===== config.mk =====
export PLATFORM = asap7
export DESIGN_NAME = xgmii_pktgen
export DESIGN_NICKNAME = d
export VERILOG_FILES = /design/src/rtl/xgmii_pktgen.sv
export SDC_FILE = /design/constraint.sdc
export NUM_CORES = 1
export LEC_CHECK = 0
export BUFFER_PORTS_ARGS = -buffer_cell BUFx2_ASAP7_75t_R
export CORE_MARGIN = 0.5
export CORE_UTILIZATION = 60
export CORNER = BC
export CTS_BUF_LIST = BUFx4_ASAP7_75t_R BUFx8_ASAP7_75t_R BUFx16f_ASAP7_75t_R
export DETAILED_ROUTE_END_ITERATION = 7
export GPL_TIMING_DRIVEN = 1
export PLACE_DENSITY = 0.87
export SYNTH_ARGS = -nofsm -noshare
export SYNTH_HDL_FRONTEND = slang
export SYNTH_SLANG_ARGS = --single-unit
export TNS_END_PERCENT = 30

===== constraint.sdc =====
# times in ps, capacitances in fF
create_clock -name sys_clk -period 435 [get_ports sys_clk]
set_clock_uncertainty 10 [all_clocks]
set_input_delay 87 -clock sys_clk [delete_from_list [all_inputs] [get_ports sys_clk]]
set_output_delay 87 -clock sys_clk [all_outputs]
set_load 2 [all_outputs]

===== src/rtl/xgmii_pktgen.sv =====
// rtl/xgmii_pktgen.sv - 64-bit XGMII transmit test-frame generator
// Define XGMII_PKTGEN_CRC_EN to fill the FCS with Ethernet CRC-32 (zeros otherwise)
module xgmii_pktgen #(
  parameter logic [47:0] SRC_MAC   = 48'h001122334455,
  parameter logic [15:0] ETHERTYPE = 16'h3776,
  parameter int          MIN_LEN   = 64,
  parameter int          MAX_LEN   = 1518
) (
  input  logic        sys_clk,
  input  logic        sys_rst,
  input  logic        start,
  input  logic        stop,
  input  logic [15:0] frame_len,
  input  logic [31:0] pkt_count,
  input  logic [7:0]  ifg_cycles,
  output logic [63:0] xgmii_txd,
  output logic [7:0]  xgmii_txc,
  output logic        busy,
  output logic        done,
  output logic [31:0] tx_count
);
  localparam logic [63:0] IDLE_WORD  = 64'h0707070707070707;
  localparam logic [63:0] START_WORD = 64'hD5555555555555FB;
  localparam logic [63:0] TERM_WORD  = 64'h07070707070707FD;

  typedef enum logic [2:0] {S_IDLE, S_START, S_DATA, S_TERM, S_GAP} state_t;
  state_t r_state, w_next;

  logic [15:0] r_len;
  logic [31:0] r_pkts, r_seq, r_ts, r_cyc;
  logic [7:0]  r_ifg, r_widx, r_gcnt;
  logic        r_stop;
  logic [15:0] w_len_clamp, w_last_idx, w_fcs_start, w_k;
  logic [2:0]  w_rem;
  logic        w_last, w_run_end;
  logic [63:0] w_txd;
  logic [7:0]  w_txc;
  logic [31:0] w_fcs;

  assign w_len_clamp = (frame_len < 16'(MIN_LEN)) ? 16'(MIN_LEN) :
                       (frame_len > 16'(MAX_LEN)) ? 16'(MAX_LEN) : frame_len;
  assign w_last_idx  = ((r_len + 16'd7) >> 3) - 16'd1;
  assign w_last      = ({8'd0, r_widx} == w_last_idx);
  assign w_rem       = r_len[2:0];
  assign w_fcs_start = r_len - 16'd4;
  assign w_run_end   = r_stop || stop || ((r_pkts != 32'd0) && (tx_count == r_pkts));

  // Non-FCS frame byte at offset k (header fields are big-endian)
  function automatic logic [7:0] f_byte(input logic [15:0] k, input logic [31:0] seq,
                                        input logic [31:0] ts);
    if (k < 16'd6)       return 8'hFF;
    else if (k < 16'd12) return 8'(SRC_MAC >> (8 * (11 - int'(k))));
    else if (k == 16'd12) return ETHERTYPE[15:8];
    else if (k == 16'd13) return ETHERTYPE[7:0];
    else if (k < 16'd18) return 8'(seq >> (8 * (17 - int'(k))));
    else if (k < 16'd22) return 8'(ts >> (8 * (21 - int'(k))));
    else                 return k[7:0];
  endfunction

`ifdef XGMII_PKTGEN_CRC_EN
  logic [31:0] r_crc, w_crc;

  function automatic logic [31:0] f_crc8(input logic [31:0] c, input logic [7:0] b);
    logic [31:0] x;
    x = c ^ {24'd0, b};
    for (int i = 0; i < 8; i++) x = x[0] ? ((x >> 1) ^ 32'hEDB88320) : (x >> 1);
    return x;
  endfunction
`endif

  always_comb begin
    w_next = r_state;
    w_txd  = IDLE_WORD;
    w_txc  = 8'hFF;
    w_fcs  = 32'd0;
    w_k    = 16'd0;
`ifdef XGMII_PKTGEN_CRC_EN
    w_crc  = r_crc;
`endif
    case (r_state)
      S_IDLE:  if (start) w_next = S_START;
      S_START: begin
        w_txd  = START_WORD;
        w_txc  = 8'h01;
        w_next = S_DATA;
      end
      S_DATA: begin
`ifdef XGMII_PKTGEN_CRC_EN
        // FCS bytes may sit in the same word as the last data bytes, so fold them in first
        for (int l = 0; l < 8; l++) begin
          w_k = {5'd0, r_widx, 3'(l)};
          if (w_k < w_fcs_start) w_crc = f_crc8(w_crc, f_byte(w_k, r_seq, r_ts));
        end
        w_fcs = ~w_crc;
`endif
        for (int l = 0; l < 8; l++) begin
          w_k = {5'd0, r_widx, 3'(l)};
          if (w_last && (w_rem != 3'd0) && (3'(l) >= w_rem)) begin
            w_txd[8*l +: 8] = (3'(l) == w_rem) ? 8'hFD : 8'h07;
          end else begin
            w_txc[l]        = 1'b0;
            w_txd[8*l +: 8] = (w_k >= w_fcs_start) ?
                              8'(w_fcs >> (8 * int'(w_k - w_fcs_start))) :
                              f_byte(w_k, r_seq, r_ts);
          end
        end
        if (w_last) w_next = (w_rem == 3'd0) ? S_TERM : S_GAP;
      end
      S_TERM: begin
        w_txd  = TERM_WORD;
        w_next = S_GAP;
      end
      S_GAP:   if (r_gcnt == 8'd0) w_next = w_run_end ? S_IDLE : S_START;
      default: w_next = S_IDLE;
    endcase
  end

  always_ff @(posedge sys_clk or negedge sys_rst) begin
    if (!sys_rst) r_state <= S_IDLE;
    else          r_state <= w_next;
  end

  always_ff @(posedge sys_clk or negedge sys_rst) begin
    if (!sys_rst) begin
      xgmii_txd <= IDLE_WORD;
      xgmii_txc <= 8'hFF;
      busy      <= 1'b0;
      done      <= 1'b0;
      tx_count  <= 32'd0;
      r_len     <= 16'd0;
      r_pkts    <= 32'd0;
      r_ifg     <= 8'd0;
      r_seq     <= 32'd0;
      r_ts      <= 32'd0;
      r_cyc     <= 32'd0;
      r_widx    <= 8'd0;
      r_gcnt    <= 8'd0;
      r_stop    <= 1'b0;
`ifdef XGMII_PKTGEN_CRC_EN
      r_crc     <= 32'hFFFFFFFF;
`endif
    end else begin
      xgmii_txd <= w_txd;
      xgmii_txc <= w_txc;
      r_cyc     <= r_cyc + 32'd1;
      done      <= 1'b0;
      if (busy && stop) r_stop <= 1'b1;
      case (r_state)
        S_IDLE: if (start) begin
          r_len    <= w_len_clamp;
          r_pkts   <= pkt_count;
          r_ifg    <= ifg_cycles;
          r_seq    <= 32'd0;
          tx_count <= 32'd0;
          r_stop   <= 1'b0;
          busy     <= 1'b1;
        end
        S_START: begin
          r_ts   <= r_cyc;
          r_widx <= 8'd0;
`ifdef XGMII_PKTGEN_CRC_EN
          r_crc  <= 32'hFFFFFFFF;
`endif
        end
        S_DATA: begin
          r_widx <= r_widx + 8'd1;
`ifdef XGMII_PKTGEN_CRC_EN
          r_crc  <= w_crc;
`endif
        end
        S_GAP: begin
          if (r_gcnt != 8'd0) begin
            r_gcnt <= r_gcnt - 8'd1;
          end else if (w_run_end) begin
            done   <= 1'b1;
            busy   <= 1'b0;
            r_stop <= 1'b0;
          end
        end
        default: ;
      endcase
      // A frame counts as sent the moment its gap begins
      if ((w_next == S_GAP) && (r_state != S_GAP)) begin
        tx_count <= (tx_count == 32'hFFFFFFFF) ? tx_count : tx_count + 32'd1;
        r_seq    <= r_seq + 32'd1;
        r_gcnt   <= (r_ifg == 8'd0) ? 8'd0 : r_ifg - 8'd1;
      end
    end
  end
endmodule

Yosys cells after proc, flatten, opt, wreduce, memory -nomap -nowiden
Cells that the tools add are included.
{ "totals": {"register_bits": 278, "wordCells": 283} }
{ "op_classes": {"addsub": 41, "n_lt_le_gt_ge": 47, "eq_ne": 21, "shifts": 32, "n_mux": 96, "reduce_logical": 31} }
{ "ops": {"columns": ["op", "n"], "rows": [
  ["32-bit by 32-bit >> shifter with 8-bit output", 16],
  ["8-bit two-way mux", 60],
  ["37-bit by 32-bit >> shifter with 8-bit output (first input constant)", 8],
  ["1-bit by 32-bit >> shifter with 8-bit output (first input constant)", 8],
  ["64-bit case mux with 3 select lines", 1],
  ["5-bit by 11-bit subtractor with 12-bit output (first input constant)", 16],
  ["11-bit by 5-bit < comparator with 1-bit output (second input constant)", 16],
  ["32-bit two-way mux", 5],
  ["11-bit by 16-bit subtractor with 17-bit output", 8],
  ["11-bit by 16-bit >= comparator with 1-bit output", 8],
  ["32-bit by 1-bit adder with 32-bit output (second input constant)", 3],
  ["4-bit by 11-bit subtractor with 12-bit output (first input constant)", 8],
  ["11-bit by 4-bit < comparator with 1-bit output (second input constant)", 8],
  ["11-bit by 3-bit < comparator with 1-bit output (second input constant)", 6],
  ["32-bit equality test", 1],
  ["32-bit equality test (second input constant)", 1],
  ["16-bit two-way mux", 2],
  ["8-bit case mux with 2 select lines", 2],
  ["32-bit nonzero test", 1],
  ["1-bit two-way mux", 19],
  ["16-bit by 3-bit adder with 16-bit output (second input constant)", 1],
  ["8-bit by 16-bit equality test with 1-bit output", 1],
  ["16-bit by 11-bit greater-than comparator with 1-bit output (second input constant)", 1],
  ["8-bit logical NOT", 2],
  ["other kinds (29)", 66]
]} }

Logic depth before layout (Yosys ltp)
Gate-level depths: netlist of run 1.
{ "logic_depth": {"ltp_word": 10, "ltp_mapped": 14} }

Least setup slack after synthesis of run 1
No wires, ideal clock.
{ "synth_path": {"kind": "flip-flop to flip-flop", "from": "reg r_len[4]", "to": "reg xgmii_txd[22]", "t_arrival_ps": 385.0, "required_time_ps": 419.3, "slack_ps": 34.3, "stages_incl_launch_ff": 14, "n_path_buf": 2, "path_cell_list": "DFFASRHQNx1 -> BUFx2 -> AND4x1 -> BUFx2 -> AND3x1 -> INVx1 -> FAx1 -> AND5x1 -> AO211x2 -> AND4x1 -> AO21x1 -> AOI211x1 -> OA211x2 -> AO221x1"} }
{ "synth_between": {"elab_chain_cells": 7, "word_cells_on_any_way": 12} }
{ "synth_rtl": {"columns": ["item", "line", "text"], "rows": [
  ["from (decl)", "29", "logic [15:0] r_len;"],
  ["from (signal assigned)", "150", "r_len <= w_len_clamp;"],
  ["16-bit by 3-bit adder with 16-bit output", "42", "assign w_last_idx = ((r_len + 16'd7) >> 3) - 16'd1;"],
  ["13-bit by 1-bit subtractor with 14-bit output", "42", null],
  ["8-bit by 16-bit equality test with 1-bit output", "43", "assign w_last = ({8'd0, r_widx} == w_last_idx);"],
  ["1-bit logical AND (2 in series)", "98", "if (w_last && (w_rem != 3'd0) && (3'(l) >= w_rem)) begin"],
  ["8-bit two-way mux (*)", "98", null],
  ["64-bit case mux with 3 select lines (*)", "80", "case (r_state)"],
  ["net w_txd[22]", "36", "logic [63:0] w_txd;"],
  ["to (signal assigned)", "143", "xgmii_txd <= w_txd;"],
  ["to (decl)", "16", "output logic [63:0] xgmii_txd,"]
]} }
Mark *: on every way through the listed nets, which the timed path passes. The rest lies on a longest branch.
A chain may end at the register's enable or synchronous reset.

Worst setup path in the final report of run 1
{ "layout_path": {"from": "reg r_len[8]", "to": "reg xgmii_txd[22]"} }
The elaborated chain is that of the path after synthesis.

==> impl_metrics.env, run 1 <==
export IMPL_outcome="complete, no violations"
export IMPL_ys_warn_count=1
export IMPL_synth_distinct_cells=37
export IMPL_m2Wirelength_um=1490
export IMPL_worst_setup_path_type="register to register"
export IMPL_crit_top_cell="AND3x1_ASAP7_75t_R"
export IMPL_crit_path_max_fanout=7
export IMPL_core_region_area_um2=367
export IMPL_post_route_min_period_ps=407
export IMPL_dr_pass1_iters=4
export IMPL_final_setup_viol_count=0
export IMPL_crit_path_top_delay_cell="DFFASRHQNx1_ASAP7_75t_R"
export IMPL_timing_hold_worst_path_depth=2
export IMPL_timing_hold_violations_final=0
export IMPL_worst_ir_drop_vdd_mv=5.40
export IMPL_drt_antenna_violating_nets=0
export IMPL_p_leak_nw=127
export IMPL_netSwitchingFraction_pct=39.7
export IMPL_synthesis_area_per_instance_um2=0.144
export IMPL_post_synth_main_area_contributors="DFFASRHQNx1_ASAP7_75t_R (46%), AO21x1_ASAP7_75t_R (6.4%), OAI21x1_ASAP7_75t_R (4.9%), XOR2x2_ASAP7_75t_R (4.5%), INVx1_ASAP7_75t_R (3.7%)"
export IMPL_postCtsHoldBufs=0
export IMPL_setup_worst_path_start_class="register"
export IMPL_clock_tree_root_cell="BUFx4_ASAP7_75t_R"
export IMPL_avgRoutedWirePerCell_um=2.28
export IMPL_cts_made_buffers=30
export IMPL_critical_path_top_delay_family="simple AND/OR/NAND/NOR gates"
export IMPL_mappedNetlistArea_um2=223
export IMPL_grt_util_all_layers_pct=14.1
export IMPL_worstReg2RegStart="r_len[8]$_DFFE_PN0P_"
export IMPL_r2r_worst_path_cells=11
export IMPL_hold_path_startpoint="pkt_count[28]"
export IMPL_power_total_mw=4.32
export IMPL_cts_htree_levels=1
export IMPL_max_slew_worst_pin_slew_ps=255
export IMPL_detailroute_wirelength_m3_um=2480
export IMPL_routability_congestion_estimate=0.619
export IMPL_combPwrFrac_pct=49.3
export IMPL_post_synth_inst_count=1543
export IMPL_yosys_area_top_type="DFFASRHQNx1_ASAP7_75t_R"
export IMPL_achievable_frequency_mhz=2460
export IMPL_floorplan_initialDensity_pct=60.6
export IMPL_tritoncts_num_sinks=273
export IMPL_std_cell_rows=71
export IMPL_num_vias=16400
export IMPL_critical_path_max_stage_delay_ps=55
export IMPL_min_period_over_period_pct=93.5
export IMPL_cp_data_arrival_time_ps=469
export IMPL_min_path_type="input port to register"
export IMPL_timing_final_max_slew_violations=0
export IMPL_postLayoutSetupSlackWorst_ps=28.1
export IMPL_dp_hpwl_um=3610
export IMPL_clockPowerShare_pct=18.1
export IMPL_setup_worst_path_start="r_len[8]$_DFFE_PN0P_"
export IMPL_post_route_setup_tns_ps=0
export IMPL_dieWidth_um=20.3
export IMPL_dr_wl_m4_um=747
export IMPL_crit_required_ps=497
export IMPL_relSlewSlack_pct=20.4
export IMPL_cts_resized=0
export IMPL_finalWirelength_um=4840
export IMPL_drt_iter0_markers=592
export IMPL_number_of_maximum_capacitance_violations=0
export IMPL_via_count_of_the_first_global_routing_pass=14600
export IMPL_die_area_um2=411
export IMPL_final_nets=2022
export IMPL_clkTransAtPathRegs_ps=12
export IMPL_grt_max_degree=91
export IMPL_drt_vias_per_instance=7.70
export IMPL_worstPathBufferInverterCount=1
export IMPL_buffer_ports_inserted=165
export IMPL_postSynth_asyncResetShare_pct=100
export IMPL_clockBufferDepth=3
export IMPL_residual_drc=0
export IMPL_chipHeight_um=20.3
export IMPL_proportion_of_layout_cells_with_a_drive_suffix_above_1_pct=27.3
export IMPL_timing_critical_path_depth=11
export IMPL_post_cts_setup_buffers=0
export IMPL_ys_ff_latch=273
export IMPL_antennaDiodeCount=0
export IMPL_power_report_internal_total_mw=2.60
export IMPL_worstSetupEndpointType="register"
export IMPL_grt_first_pass_wirelength_um=7540
export IMPL_areaGrowthSynthToFinish_pct=14.8
export IMPL_path_cells="AND3x1 -> AND3x1 -> INVx1 -> FAx1 -> AND5x1 -> AO211x2 -> AND4x1 -> AO21x1 -> AOI211x1 -> OA211x2 -> AO221x1"
export IMPL_tritoncts="done"
export IMPL_switching_power_mw=1.72
export IMPL_post_synth_top_area_fraction_pct=46.5
export IMPL_power_per_cell_area_mw_per_mm2=16900
export IMPL_grt_setup_unrepaired="no"
export IMPL_worst_skew_pair_latency_ps=78
export IMPL_top_level_ports=166
export IMPL_dp_slack_ps=37.0
export IMPL_synth_flop_cell="DFFASRHQNx1_ASAP7_75t_R"
export IMPL_grt_overflow_total=0
export IMPL_synth_yosys_seq_area_share_pct=46.5
export IMPL_power_sequential_fraction_pct=32.6
[synth_stat cells (all sizes together) (3+ instances only)]
library cell / instances
AND2: 87
AND3: 64
AND4: 30
AND5: 10
AO21: 163
AO221: 11
AO31: 3
AO32: 34
AOI21: 41
AOI211: 4
AOI22: 7
AOI221: 3
BUF: 87
DFFASRHQN: 273
INV: 186
NAND2: 45
NOR2: 86
OA21: 60
OA211: 21
OAI21: 94
OAI22: 5
OR2: 31
OR3: 50
OR4: 39
OR5: 18
XNOR2: 17
XOR2: 62
[flip-flops by register name, indices dropped and copies added, names as in the netlist]
register	count
xgmii_txd	64
r_cyc	32
r_pkts	32
r_seq	32
r_ts	32
tx_count	32
r_len	11
r_gcnt	8
r_ifg	8
r_widx	8
xgmii_txc	8
r_state	3
busy	1
done	1
r_stop	1
[metrics by stage]
step / util [%] / hold WS (ps) / instance area [um2] / cells
after floorplan: - / 27.1 / 235 / 1815
after global placement: 67.4 / 28.5 / 248 / 2071
after detailed placement: 67.4 / 29.2 / 248 / 2071
after CTS: 69.6 / 7.30 / 256 / 2124
after global routing: 69.6 / 5.89 / 256 / 2124
final: 69.6 / 10.3 / 256 / 2124
[per-layer routing]
layer,GRT usage [%],share of wire (%)
M7,0,0
M6,0,0
M5,2.39,2.4
M4,3.04,15
M3,29.6,51
M2,34.3,31
[cell families after synthesis]
group / Yosys count / synth area share (%)
AOI/OAI and AO/OA: 452 / 22.0
other: 1 / 0.0196
adders and majority gates: 2 / 0.151
buffers and inverters: 273 / 6.51
DFF: 273 / 46.5
and+or+nand+nor: 463 / 19.1
xor gates and xnor gates: 79 / 5.69
[power groups by stage]
stage                     Clock, mW  Sequential [mW]  Combinational [mW]
final                         0.781             1.41                2.13
after CTS                     0.782             1.41                2.11
after detailed placement          0             1.42                2.10
after global routing          0.811             1.42                2.21
after floorplan                   0             1.36                1.81
after global placement            0             1.42                2.07
[layout by cell type, fill, tap and decap left out, types with 2 or more instances in the layout]
master,instances
AOI221x1_ASAP7_75t_R,3
NOR2x1_ASAP7_75t_R,86
AOI211x1_ASAP7_75t_R,4
OR4x1_ASAP7_75t_R,39
NAND3x1_ASAP7_75t_R,2
OAI22x1_ASAP7_75t_R,5
DFFASRHQNx1_ASAP7_75t_R,273
AND3x1_ASAP7_75t_R,63
OA21x2_ASAP7_75t_R,60
AND4x1_ASAP7_75t_R,30
XOR2x2_ASAP7_75t_R,62
BUFx8_ASAP7_75t_R,37
OR5x1_ASAP7_75t_R,18
INVx2_ASAP7_75t_R,3
OR2x2_ASAP7_75t_R,31
OA31x2_ASAP7_75t_R,2
BUFx3_ASAP7_75t_R,34
XNOR2x2_ASAP7_75t_R,17
NAND2x1_ASAP7_75t_R,45
OR3x1_ASAP7_75t_R,50
AO21x1_ASAP7_75t_R,163
BUFx2_ASAP7_75t_R,164
AO22x1_ASAP7_75t_R,2
OAI21x1_ASAP7_75t_R,94
AO221x1_ASAP7_75t_R,11
AOI22x1_ASAP7_75t_R,7
AO31x2_ASAP7_75t_R,3
AO32x1_ASAP7_75t_R,34
AND5x1_ASAP7_75t_R,10
AND2x2_ASAP7_75t_R,87
BUFx6f_ASAP7_75t_R,2
INVx1_ASAP7_75t_R,186
OA211x2_ASAP7_75t_R,21
AOI21x1_ASAP7_75t_R,41
BUFx4_ASAP7_75t_R,13
TIEHIx1_ASAP7_75t_R,273
[worst paths after layout]
kind | to | slack, ps
worst min-delay path | r_pkts[28]$_DFFE_PN0P_ | 10
worst max register to register | xgmii_txd[22]$_DFF_PN0_ | 28
max in group asynchronous | xgmii_txc[1]$_DFF_PN1_ | 282
min in group asynchronous | r_cyc[8]$_DFF_PN0_ | 13
worst min register to register | r_ts[21]$_DFFE_PN0P_ | 30
worst max-delay path | xgmii_txd[22]$_DFF_PN0_ | 28
[area by class of cell]
type	count	area (um2)
Fill cell	1747	112
Multi-Input combinational cell	996	105
Sequential cell	273	103
Timing Repair Buffer	201	15.3
Tie cell	273	11.9
Inverter	186	8.14
Clock buffer	50	7.80
Tap cell	142	4.14
Clock inverter	3	0.175
[worst register-to-register path, delay by kind of cell (launching register included)]
| kind | cells | stage delay [ps] |
|---|---|---|
| AND/OR/NAND/NOR | 4 | 141 |
| adder cells (fa/ha/maj) | 1 | 47 |
| AO/OA/AOI/OAI | 5 | 134 |
| buffers and inverters | 1 | 15 |
| flip-flops | 1 | 55 |
Note: power is estimated with default switching activity, not from simulation.
==> run 2, diff against run 1 <==
Settings changed: ABC_AREA set to 1, CORE_UTILIZATION 60 to 61, PLACE_DENSITY 0.87 to 0.88.
==> run 2 against run 1 <==
  * Clock power shrank 3.2%
  * Count of clock-buffer cells in the layout decreased by 4
  * Sequential share of layout area down 2.7 points
  * Via count increased by 2.1%
  * Worst hold slack worse by 0.71 ps
  * Fmax shrank 4.5%
  * Critical endpoint is now r_gcnt[4]$_DFFE_PN0P_
==> impl_metrics.env, run 2 <==
export IMPL_cp_data_arrival_time_ps=478
export IMPL_tritoncts_num_sinks=273
export IMPL_final_design_area_no_fill_um2=274
export IMPL_synthesis_area_per_instance_um2=0.142
export IMPL_residual_drc=0
export IMPL_post_route_min_period_ps=426
export IMPL_largest_register_ffs=64
export IMPL_ys_warn_count=1
export IMPL_final_setup_viol_count=0
export IMPL_timing_hold_ws_ps=9.56
export IMPL_via_count_of_the_first_global_routing_pass=15500
export IMPL_postSynth_asyncResetShare_pct=100
export IMPL_path_cells="NAND3x2 -> XOR2x2 -> OAI21x1 -> NOR2x2 -> NAND2x2 -> NOR2x2 -> OAI21x1 -> NAND2x2 -> NOR2x2 -> NAND2x2 -> OAI21x1 -> NAND2x2 -> BUFx3 -> NOR2x1 -> OAI21x1"
export IMPL_grt_first_pass_wirelength_um=7780
export IMPL_worstSetupEndpointType="register"
export IMPL_synthMostInstantiatedCell="DFFASRHQNx1_ASAP7_75t_R"
export IMPL_timing_critical_path_depth=15
export IMPL_tritoncts="done"
export IMPL_worstReg2RegStart="r_len[1]$_DFFE_PN0P_"
export IMPL_number_of_maximum_capacitance_violations=0
export IMPL_critical_path_top_delay_family="simple AND/OR/NAND/NOR gates"
export IMPL_setup_worst_path_start="r_len[1]$_DFFE_PN0P_"
export IMPL_grt_setup_unrepaired="no"
export IMPL_post_synth_main_area_contributors="DFFASRHQNx1_ASAP7_75t_R (43%), NOR2x1_ASAP7_75t_R (6.7%), XOR2x2_ASAP7_75t_R (6.5%), OAI21x1_ASAP7_75t_R (5.8%), AO21x1_ASAP7_75t_R (5.3%)"
export IMPL_worst_skew_pair_latency_ps=80
export IMPL_chipHeight_um=20.9
export IMPL_avgRoutedWirePerCell_um=2.14
export IMPL_achievable_frequency_mhz=2350
export IMPL_synth_distinct_cells=42
export IMPL_die_area_um2=436
export IMPL_largest_register="xgmii_txd"
export IMPL_ys_ff_latch=273
export IMPL_antennaDiodeCount=0
export IMPL_grt_max_degree=79
export IMPL_p_leak_nw=168
export IMPL_timing_hold_violations_final=0
export IMPL_floorplan_initialDensity_pct=61.8
export IMPL_max_slew_worst_pin_slew_ps=180
export IMPL_drt_antenna_violating_nets=0
export IMPL_synth_yosys_seq_area_share_pct=42.9
export IMPL_min_period_over_period_pct=97.9
export IMPL_worstPathBufferInverterCount=1
export IMPL_final_core_utilization_pct=70.1
export IMPL_hold_path_startpoint="ifg_cycles[0]"
export IMPL_cts_resized=0
export IMPL_post_synth_top_area_fraction_pct=42.9
export IMPL_areaGrowthSynthToFinish_pct=13.5
export IMPL_relSlewSlack_pct=43.9
export IMPL_fillCellCount=1870
export IMPL_finalWirelength_um=4900
export IMPL_clkTransAtPathRegs_ps=13
export IMPL_buffer_ports_inserted=165
export IMPL_multi_input_comb_area_um2=121
export IMPL_most_common_layout_cells="DFFASRHQNx1_ASAP7_75t_R (273), TIEHIx1_ASAP7_75t_R (273), INVx1_ASAP7_75t_R (238)"
export IMPL_worst_ir_drop_vdd_mv=2.99
export IMPL_dieWidth_um=20.9
export IMPL_timing_hold_worst_path_depth=2
export IMPL_drt_vias_per_instance=7.29
export IMPL_min_path_type="input port to register"
export IMPL_grt_overflow_total=0
export IMPL_cts_htree_levels=1
export IMPL_dr_pass1_iters=4
export IMPL_final_nets=2188
export IMPL_top_level_ports=166
export IMPL_most_instantiated_cells_after_synthesis="DFFASRHQNx1_ASAP7_75t_R (273), INVx1_ASAP7_75t_R (238), NOR2x1_ASAP7_75t_R (184), AO21x1_ASAP7_75t_R (147), NAND2x1_ASAP7_75t_R (147)"
export IMPL_routability_congestion_estimate=0.586
export IMPL_mappedNetlistArea_um2=241
export IMPL_num_vias=16700
export IMPL_post_route_setup_tns_ps=0
export IMPL_core_region_area_um2=391
export IMPL_worst_setup_path_type="register to register"
export IMPL_dpl_instance_area_um2=266
export IMPL_crit_required_ps=487
export IMPL_synth_flop_cell="DFFASRHQNx1_ASAP7_75t_R"
export IMPL_clock_tree_root_cell="BUFx4_ASAP7_75t_R"
export IMPL_outcome="complete, no violations"
export IMPL_r2r_worst_path_cells=15
export IMPL_sequential_cell_area_um2=103
export IMPL_grt_util_all_layers_pct=13.7
export IMPL_power_per_cell_area_mw_per_mm2=5490
export IMPL_post_synth_inst_count=1699
export IMPL_crit_path_max_fanout=33
export IMPL_clockBufferDepth=3
export IMPL_critical_path_max_stage_delay_ps=62
export IMPL_dp_hpwl_um=3700
export IMPL_setup_worst_path_start_class="register"
export IMPL_yosys_area_top_type="DFFASRHQNx1_ASAP7_75t_R"
export IMPL_std_cell_rows=73
export IMPL_cts_made_buffers=30
export IMPL_drt_iter0_markers=438
export IMPL_proportion_of_layout_cells_with_a_drive_suffix_above_1_pct=24.2
export IMPL_crit_path_top_delay_cell="DFFASRHQNx1_ASAP7_75t_R"
export IMPL_timing_final_max_slew_violations=0
==> run 2: changes by cell type after synthesis, moves of 29 or more <==
| cell | delta |
|---|---|
| NOR2x1_ASAP7_75t_R | +98 |
| AND2x2_ASAP7_75t_R | -39 |
| NAND2x1_ASAP7_75t_R | +102 |
| INVx1_ASAP7_75t_R | +52 |
| XOR2x2_ASAP7_75t_R | +36 |
| BUFx2_ASAP7_75t_R | -32 |
| AO32x1_ASAP7_75t_R | -31 |
| OR4x1_ASAP7_75t_R | -29 |
| OR3x1_ASAP7_75t_R | -48 |
==> run 2: layer usage <==
metal	wire length (um)	track usage, %	vias to the layer above
M3	2560	29.4	1320
M6	0	0	0
M2	1580	32.6	9170
M5	140	2.57	0
M1	-	-	6043
M4	626	2.60	180
M7	0	0	-
==> run 2: cell type report <==
type	count	share of cell area [%]
multi-input combinational	1111	44.1
tap	146	1.55
inverter	245	3.98
clock buffer	46	2.62
sequential	273	37.8
tie	273	4.36
clock inverter	6	0.138
timing repair buffer	193	5.42
==> run 2: per-stage QoR <==
step           setup WS (ps)  cells  power (mW)
6_report                9.08   2293        1.51
5_1_grt                 1.73   2293        1.54
4_1_cts                 5.53   2289        1.51
3_5_place_dp            9.56   2237       0.763
3_3_place_gp            16.1   2237       0.763
2_1_floorplan           59.8   1971       0.728
==> run 2: final timing paths <==
path | to | slack, ps
max reg2reg | r_gcnt[4]$_DFFE_PN0P_ | 9
min reg2reg | r_seq[3]$_DFFE_PN0P_ | 28
max | r_gcnt[4]$_DFFE_PN0P_ | 9
min in group asynchronous | r_pkts[10]$_DFFE_PN0P_ | 11
max in group asynchronous | xgmii_txd[33]$_DFF_PN1_ | 249
min | r_ifg[0]$_DFFE_PN0P_ | 10
==> run 2: power breakdown <==
group          switching (mW)  internal, mW
registers            0.000147         0.689
logic                  0.0468        0.0124
clock network           0.333         0.424
total                   0.380          1.13
==> run 2: what timing repair did <==
item	CTS	global route
setup buffers	0	3
hold buffers	0	1
endpoints found under the setup margin	0	34
hold endpoints to repair	0	2
==> run 2: cell families after synthesis <==
group | after synthesis | synth area share, %
simple gates | 569 | 23.1
xor+xnor | 124 | 8.24
fa+ha+maj | 2 | 0.139
flops | 273 | 42.9
compound gates | 416 | 18.5
other cells | 1 | 0.0181
buf+inv | 314 | 7.03
==> run 3, diff against run 2 <==
Settings changed: ABC_AREA 1 to 0, CORE_UTILIZATION 61 to 60, PLACE_DENSITY 0.88 to 0.87, RECOVER_POWER set to 50.
==> run 3 against run 2 <==
  * The flow now finishes with violations (capacitance limit, slew limit)
  * Global-route usage grew 0.40 points
  * Setup slack gained 20 ps
  * Via count shrank 1.7%
  * Fmax grew 5.0%
  * Final area shrank 6.8%
  * Sequential power grew 100%
  * Critical endpoint is now xgmii_txd[22]$_DFF_PN0_
  * Largest cell class unchanged
  * Highest routed layer is now M7
==> impl_metrics.env, run 3 (synthesis gave the netlist of run 1 again) <==
export IMPL_cp_data_arrival_time_ps=467
export IMPL_num_vias=16400
export IMPL_cts_resized=0
export IMPL_r2r_worst_path_cells=11
export IMPL_post_route_min_period_ps=405
export IMPL_timing_hold_violations_final=0
export IMPL_crit_required_ps=497
export IMPL_power_sequential_fraction_pct=32.7
export IMPL_antennaDiodeCount=0
export IMPL_largest_register="xgmii_txd"
export IMPL_largest_register_ffs=64
export IMPL_timing_hold_worst_path_depth=2
export IMPL_top_level_ports=166
export IMPL_number_of_maximum_capacitance_violations=1
export IMPL_post_route_setup_tns_ps=0
export IMPL_grt_util_all_layers_pct=14.1
export IMPL_clock_tree_root_cell="BUFx4_ASAP7_75t_R"
export IMPL_outcome="complete, but fails checks"
export IMPL_areaGrowthSynthToFinish_pct=14.7
export IMPL_timing_final_max_slew_violations=91
export IMPL_final_nets=2022
export IMPL_critical_path_top_delay_family="simple AND/OR/NAND/NOR gates"
export IMPL_grt_first_pass_wirelength_um=7540
export IMPL_grtUsagem2_pct=34.3
export IMPL_cts_made_buffers=30
export IMPL_cts_htree_levels=1
export IMPL_residual_drc=0
export IMPL_p_leak_nw=126
export IMPL_dp_hpwl_um=3610
export IMPL_power_per_cell_area_mw_per_mm2=16900
export IMPL_tritoncts_num_sinks=273
export IMPL_worst_setup_path_type="register to register"
export IMPL_proportion_of_layout_cells_with_a_drive_suffix_above_1_pct=27.2
export IMPL_crit_path_top_delay_cell="DFFASRHQNx1_ASAP7_75t_R"
export IMPL_achievable_frequency_mhz=2470
export IMPL_netSwitchingFraction_pct=39.7
export IMPL_reg2reg_setup_slack_ps=30
export IMPL_timing_critical_path_depth=11
export IMPL_crit_path_max_fanout=7
export IMPL_setup_worst_path_start_class="register"
export IMPL_via_count_of_the_first_global_routing_pass=14600
export IMPL_relSlewSlack_pct=-23.9
export IMPL_postCtsHoldBufs=0
export IMPL_dr_pass1_iters=5
export IMPL_grt_overflow_total=0
export IMPL_floorplan_initialDensity_pct=60.6
export IMPL_crit_top_cell="AND3x1_ASAP7_75t_R"
export IMPL_violations_in_the_final_reports="capacitance limit, slew limit"
export IMPL_most_common_layout_cells="DFFASRHQNx1_ASAP7_75t_R (273), TIEHIx1_ASAP7_75t_R (273), INVx1_ASAP7_75t_R (186)"
export IMPL_drt_iter0_markers=609
export IMPL_clockPowerShare_pct=18.0
export IMPL_combPwrFrac_pct=49.3
export IMPL_switching_power_mw=1.72
export IMPL_busiest_layer="M2"
export IMPL_clkTransAtPathRegs_ps=12
export IMPL_min_period_over_period_pct=93.2
export IMPL_grt_max_degree=91
export IMPL_core_region_area_um2=367
export IMPL_worstPathBufferInverterCount=1
export IMPL_power_report_internal_total_mw=2.61
export IMPL_globalRoutem4Util_pct=3.04
export IMPL_die_area_um2=411
export IMPL_grt_setup_unrepaired="no"
export IMPL_critical_path_max_stage_delay_ps=55
export IMPL_routability_congestion_estimate=0.619
export IMPL_buffer_ports_inserted=165
export IMPL_worst_ir_drop_vdd_mv=5.38
export IMPL_path_cells="AND3x1 -> AND3x1 -> INVx1 -> FAx1 -> AND5x1 -> AO211x2 -> AND4x1 -> AO21x1 -> AOI211x1 -> OA211x2 -> AO221x1"
export IMPL_final_setup_viol_count=0
export IMPL_drt_vias_per_instance=7.73
export IMPL_worst_skew_pair_latency_ps=78
export IMPL_tritoncts="done"
export IMPL_min_path_type="input port to register"
export IMPL_grt_use_m3_pct=29.6
export IMPL_worstSetupEndpointType="register"
export IMPL_drt_antenna_violating_nets=0
export IMPL_max_slew_worst_pin_slew_ps=396
export IMPL_std_cell_rows=71
export IMPL_dieWidth_um=20.3
export IMPL_avgRoutedWirePerCell_um=2.28
export IMPL_clockBufferDepth=3
export IMPL_finalWirelength_um=4840
export IMPL_final_core_utilization_pct=69.5
export IMPL_post_cts_setup_buffers=0
export IMPL_chipHeight_um=20.3
[run 3: power by group through the flow]
stage / registers (mW) / clock network [mW] / logic, mW
2_1_floorplan: 1.36 / 0 / 1.81
3_3_place_gp: 1.42 / 0 / 2.07
3_5_place_dp: 1.42 / 0 / 2.10
4_1_cts: 1.41 / 0.782 / 2.11
5_1_grt: 1.43 / 0.811 / 2.21
6_report: 1.41 / 0.780 / 2.13
[run 3: cell type report]
type                            instances  area [um2]
Tap cell                              142        4.14
Inverter                              186        8.14
Clock inverter                          3       0.175
Fill cell                            1750         112
Tie cell                              273        11.9
Timing Repair Buffer                  201        15.0
Multi-Input combinational cell        996         105
Clock buffer                           50        7.80
Sequential cell                       273         103
[run 3: path summary, 6_finish.rpt]
check	startpoint	endpoint
min reg2reg	r_ts[21]$_DFFE_PN0P_	r_ts[21]$_DFFE_PN0P_
min in group asynchronous	sys_rst	r_cyc[8]$_DFF_PN0_
max reg2reg	r_len[8]$_DFFE_PN0P_	xgmii_txd[22]$_DFF_PN0_
max	r_len[8]$_DFFE_PN0P_	xgmii_txd[22]$_DFF_PN0_
max in group asynchronous	sys_rst	r_seq[18]$_DFFE_PN0P_
min	pkt_count[28]	r_pkts[28]$_DFFE_PN0P_
[run 3: stage by stage]
step	cells	setup slack, ps	hold WS [ps]	total power, mW	instance area, um2
floorplan	1815	34.3	27.1	3.17	235
global placement	2071	45.3	28.5	3.49	248
detailed placement	2071	37.0	29.2	3.53	248
CTS	2124	31.5	7.30	4.30	256
global route	2124	16.6	5.89	4.44	255
finish	2124	29.5	10.5	4.32	255
[run 3: per-layer routing]
metal,vias to the layer above,wire [um],part of all wire (%)
M7,-,2,0.041
M1,5870,-,-
M6,6,0,0
M3,1626,2480,51
M4,139,738,15
M2,8780,1510,31
M5,6,112,2.3
